[config.mk]
export PLATFORM = asap7
export DESIGN_NAME = mcu_timer
export DESIGN_NICKNAME = d
export VERILOG_FILES = /design/src/rtl/mcu_timer.sv
export SDC_FILE = /design/constraint.sdc
export NUM_CORES = 1
export LEC_CHECK = 0
export BUFFER_PORTS_ARGS = -buffer_cell BUFx2_ASAP7_75t_R
export CAP_MARGIN = 20
export CORE_MARGIN = 1
export CORE_UTILIZATION = 35
export CORNER = WC
export CTS_BUF_LIST = BUFx16f_ASAP7_75t_R
export CTS_CLUSTER_DIAMETER = 25
export DETAILED_ROUTE_END_ITERATION = 12
export GPL_ROUTABILITY_DRIVEN = 0
export PLACE_DENSITY = 0.56
export SLEW_MARGIN = 20
export SYNTH_ARGS = -nofsm -noshare
export SYNTH_HDL_FRONTEND = slang
export SYNTH_SLANG_ARGS = --single-unit
[constraint.sdc]
# times in ps, capacitances in fF
create_clock -name clk -period 590 [get_ports clk]
set_input_delay 147.5 -clock clk [delete_from_list [all_inputs] [get_ports clk]]
set_output_delay 147.5 -clock clk [all_outputs]
set_load 0.5 [all_outputs]
[src/rtl/mcu_timer.sv]
// mcu_timer: prescaled up/down timer with reload, one-shot,
// compare-driven PWM output and a sticky terminal-count irq.
module mcu_timer #(
  parameter int WIDTH = 8
) (
  input  logic             clk,
  input  logic             rst_n,
  input  logic             wr_en,
  input  logic [1:0]       wr_addr,
  input  logic [WIDTH-1:0] wr_data,
  output logic [WIDTH-1:0] count,
  output logic             running,
  output logic             irq,
  output logic             pwm
);

  localparam logic [1:0] A_CTRL = 2'd0;
  localparam logic [1:0] A_RELD = 2'd1;
  localparam logic [1:0] A_CMP  = 2'd2;
  localparam logic [1:0] A_PSC  = 2'd3;

  logic             en_q, en_d;
  logic             dir_q, dir_d;
  logic             os_q, os_d;
  logic             irq_q, irq_d;
  logic [WIDTH-1:0] reld_q, reld_d;
  logic [WIDTH-1:0] cmp_q, cmp_d;
  logic [WIDTH-1:0] plim_q, plim_d;
  logic [WIDTH-1:0] psc_q, psc_d;
  logic [WIDTH-1:0] cnt_q, cnt_d;

  logic wr_ctrl;
  logic start;
  logic stop;
  logic tick;
  logic at_end;
  logic term;

  // Decode writes and detect tick / terminal conditions
  always_comb begin
    wr_ctrl = wr_en && (wr_addr == A_CTRL);
    start   = wr_ctrl && wr_data[0] && !en_q;
    stop    = wr_ctrl && !wr_data[0];
    tick    = en_q && (psc_q == plim_q);
    at_end  = dir_q ? (cnt_q == '0)
                    : (cnt_q >= reld_q);
    // A disabling write on a tick cycle suppresses the advance
    term    = tick && at_end && !stop;
  end

  // Next-state for configuration, prescaler, counter and irq
  always_comb begin
    en_d   = en_q;
    dir_d  = dir_q;
    os_d   = os_q;
    reld_d = reld_q;
    cmp_d  = cmp_q;
    plim_d = plim_q;
    cnt_d  = cnt_q;
    irq_d  = irq_q;

    if (term && os_q)
      en_d = 1'b0;

    if (wr_en) begin
      unique case (wr_addr)
        A_CTRL: begin
          en_d  = wr_data[0];
          dir_d = wr_data[1];
          os_d  = wr_data[2];
        end
        A_RELD: reld_d = wr_data;
        A_CMP:  cmp_d  = wr_data;
        A_PSC:  plim_d = wr_data;
        default: ;
      endcase
    end

    unique case (1'b1)
      start:
        cnt_d = wr_data[1] ? reld_q : '0;
      tick && !stop: begin
        if (at_end)
          cnt_d = dir_q ? reld_q : '0;
        else if (dir_q)
          cnt_d = cnt_q - 1'b1;
        else
          cnt_d = cnt_q + 1'b1;
      end
      default: ;
    endcase

    psc_d = (!en_d || start || tick) ? '0
                                     : psc_q + 1'b1;

    if (wr_ctrl && wr_data[3])
      irq_d = 1'b0;
    if (term)
      irq_d = 1'b1;
  end

  // State registers, cleared while reset is high
  always_ff @(posedge clk or posedge rst_n) begin
    if (rst_n) begin
      en_q   <= 1'b0;
      dir_q  <= 1'b0;
      os_q   <= 1'b0;
      irq_q  <= 1'b0;
      reld_q <= '0;
      cmp_q  <= '0;
      plim_q <= '0;
      psc_q  <= '0;
      cnt_q  <= '0;
    end else begin
      en_q   <= en_d;
      dir_q  <= dir_d;
      os_q   <= os_d;
      irq_q  <= irq_d;
      reld_q <= reld_d;
      cmp_q  <= cmp_d;
      plim_q <= plim_d;
      psc_q  <= psc_d;
      cnt_q  <= cnt_d;
    end
  end

  // Outputs straight from registers
  always_comb begin
    count   = cnt_q;
    running = en_q;
    irq     = irq_q;
    pwm     = en_q && (cnt_q < cmp_q);
  end

endmodule

==> flow_summary.toml <==
[outcome]
status = "finished with violations"
violations = "negative setup slack"

[floorplan]
core_area_um2 = 117
ioPinCount = 24
die_w_um = 12.9
die_y_um = 12.9
start_util_pct = 35.7
die_area_um2 = 167
rows = 40

[power_and_ir_drop]
post-layout-total-power_w = 0.000260
p_leak_nw = 469
internal-power_w = 0.000173
seq_power_share_pct = 33.2
p_comb_share_pct = 38.0
ir_drop_mv = 2.00
power_switching_w = 0.0000861
switching_share_pct = 33.1
powerDensity_nw_per_um2 = 5310
pwr-share-clk_pct = 28.7

[drt]
drtPass1Iterations = 4
ant_nets = 0
drt-initial-drc-count = 48
post-route-drc-count = 0
dr_total_vias = 2925
routedWlPerCell_um = 1.92
vias_per_cell = 6.47
drt_wl_total_um = 869

[setup_path]
crit_required_ps = 443
crit_fanout = 2
slowest_stage = "DFFASRHQNx1"
arrival_ps = 454
cp_common_cell = "MAJx2"
start_kind = "flip-flop"
critical_path_class = "reg2out"
cp_top_family = "adder cells"
crit_chain = "INVx4 > NOR2x2 > MAJx2 > MAJx2 > MAJx2 > AO221x1 > OA211x2 > BUFx3"
max_stage_delay_ps = 106
crit_path_end_kind = "output pin"
critPathBufInv = 2

[cts]
cts_inserted_buffers = 5
htreeDepth = 2
post-cts-setup-buffer-count = 0
clock_sinks = 44
hold_buffers = 0
clkTransAtPathRegs_ps = 16
cts_buffer_depth = 2
cts_tree = "built"
root_buffer = "BUFx16f"
insertion_delay_ps = 58

[timing]
slew_viol_final = 0
worst_slack_ps = -11.7
finalHoldViolations = 0
fin_skew_ps = 4.13
rsz0062_at_grt = "yes"
period_minus_slack_ps = 602
slew_headroom_pct = 29.0
final.period_utilization_pct = 102
fmax_mhz = 1660
tns_ps = -11.7
tightest_slew_ps = 227
setup_violations = 1

[logic_synthesis]
syn_area_um2 = 41.8
async_flop_share_pct = 100
synth_top_cell_by_area = "DFFASRHQNx1"
synth_common_cells = "DFFASRHQNx1 (44), OA21x2 (43), NAND2x1 (41)"
yosysMostFrequentCell = "DFFASRHQNx1"
synth_top_area_share_pct = 39.9
avgSynthCellArea_um2 = 0.138
synthCells = 303
synth_flop_cell = "DFFASRHQNx1"
ys_ff_latch = 44
synth.area.top_cells = "DFFASRHQNx1 (40%), OA21x2 (10%), NAND2x1 (8.6%), XNOR2x2 (5.8%), AO21x1 (3.3%)"
yosysWarnings = 1
yosysUniqueCellTypes = 37
yosysSeqAreaShare_pct = 39.9

[global_routing]
grt_pass1_wl_um = 1390
track_usage_pct = 6.57
grt_max_degree = 30
grt_pass1_vias = 2711
grt-ovfl-total = 0

[min_path]
min_path_type = "reg2reg"

[placement]
hpwl_um = 628
port_buffers = 23

[cells_and_area]
multi_input_area_um2 = 21.9
nets = 385
fin_util_pct = 41.7
syn_to_final_growth_pct = 16.9
fill_cells = 620
antenna_cells = 0
drive_above_1_share_pct = 36.8
seqCellArea_um2 = 16.7

[job]
maxCapViolCount = 0
==> cell usage in the layout, fill, tap and decap left out, types with 2 or more instances in the layout <==
cell,Yosys,layout
OAI21x1,6,6
BUFx2,9,32
NOR2x2,1,2
AND2x2,7,7
INVx2,4,8
OA21x2,43,43
TIEHIx1,1,44
OA211x2,4,4
BUFx16f,0,5
INVx1,26,25
NAND2x1,41,41
AOI21x1,3,3
NOR2x1,6,5
AND5x1,2,2
MAJx2,5,5
AND4x1,8,8
XOR2x2,2,2
AO21x1,16,16
XNOR2x2,15,15
AND3x1,15,15
OR3x1,15,15
OAI22x1,2,2
OR2x2,6,6
DFFASRHQNx1,44,44
AO32x1,3,3
AOI22x1,2,2
==> metal layers <==
layer,track usage [%],vias up,wire length [um]
M1,-,1115,-
M2,15.3,1676,363
M3,13.2,113,435
M4,1.85,21,53
M5,1.76,0,17
M6,0,0,0
M7,0,-,0
==> metrics by stage <==
| stage | cells | setup WS [ps] | instance area, um2 | hold slack (ps) |
|---|---|---|---|---|
| 3_3_place_gp | 444 | 49.8 | 47.0 | 98.8 |
| 5_1_grt | 452 | -22.4 | 48.9 | 105 |
| 6_report | 452 | -11.7 | 48.9 | 99.1 |
| 3_5_place_dp | 444 | 47.7 | 47.0 | 99.8 |
| 4_1_cts | 452 | -13.4 | 48.9 | 100 |
| 2_1_floorplan | 346 | 38.7 | 43.7 | 94.6 |
==> cells by family (layout without fill, tap and decap cells) <==
group / count (synthesis) / after routing / synth area share [%]
and+or+nand+nor: 103 / 103 / 22.6
AOI/OAI and AO/OA: 83 / 83 / 21.1
buffers and inverters: 49 / 75 / 7.67
DFF: 44 / 44 / 39.9
xor gates and xnor gates: 17 / 17 / 6.52
adders and majority gates: 6 / 6 / 2.06
other: 1 / 44 / 0.105
==> sequential cells by signal (all words and copies together), names as in the netlist <==
register,flops
plim_q,8
os_q,1
reld_q,8
psc_q,8
dir_q,1
irq,1
cmp_q,8
running,1
count,8
==> power by group through the flow <==
stage                logic, W  clock network (W)  registers, W
finish              0.0000988          0.0000746     0.0000863
global route         0.000104          0.0000780     0.0000872
CTS                 0.0000992          0.0000757     0.0000863
detailed placement  0.0000983                  0     0.0000870
global placement    0.0000981                  0     0.0000870
floorplan           0.0000884                  0     0.0000840
==> worst min-delay path, cell delays in order (launching register included) <==
cell	delay, ps
DFFASRHQNx1	82
AO21x1	27
NAND2x1	11
==> final cells by class <==
cell class | instances | area share (%)
tap | 80 | 4.77
timing repair buffer | 35 | 5.49
tie | 44 | 3.94
clock inverter | 3 | 0.358
multi-input combinational | 209 | 44.9
clock buffer | 5 | 3.28
sequential | 44 | 34.1
inverter | 32 | 3.16
==> path summary, 6_finish.rpt <==
check / from / endpoint / slack, ps / cells past startpoint
min in group asynchronous: rst_n / plim_q[5] / 139 / 2
hold / removal: irq / irq / 99 / 2
hold reg to reg: irq / irq / 99 / 2
setup reg to reg: reld_q[7] / count[1] / 87 / 7
setup / recovery: count[0] / pwm / -12 / 8
max in group asynchronous: rst_n / reld_q[1] / 308 / 3
==> what timing repair did <==
item / CTS / global route
endpoints found under the setup margin: 1 / 1
cloned: 0 / 0
resized for setup: 2 / 0
Note: power is estimated with default switching activity, not from simulation.
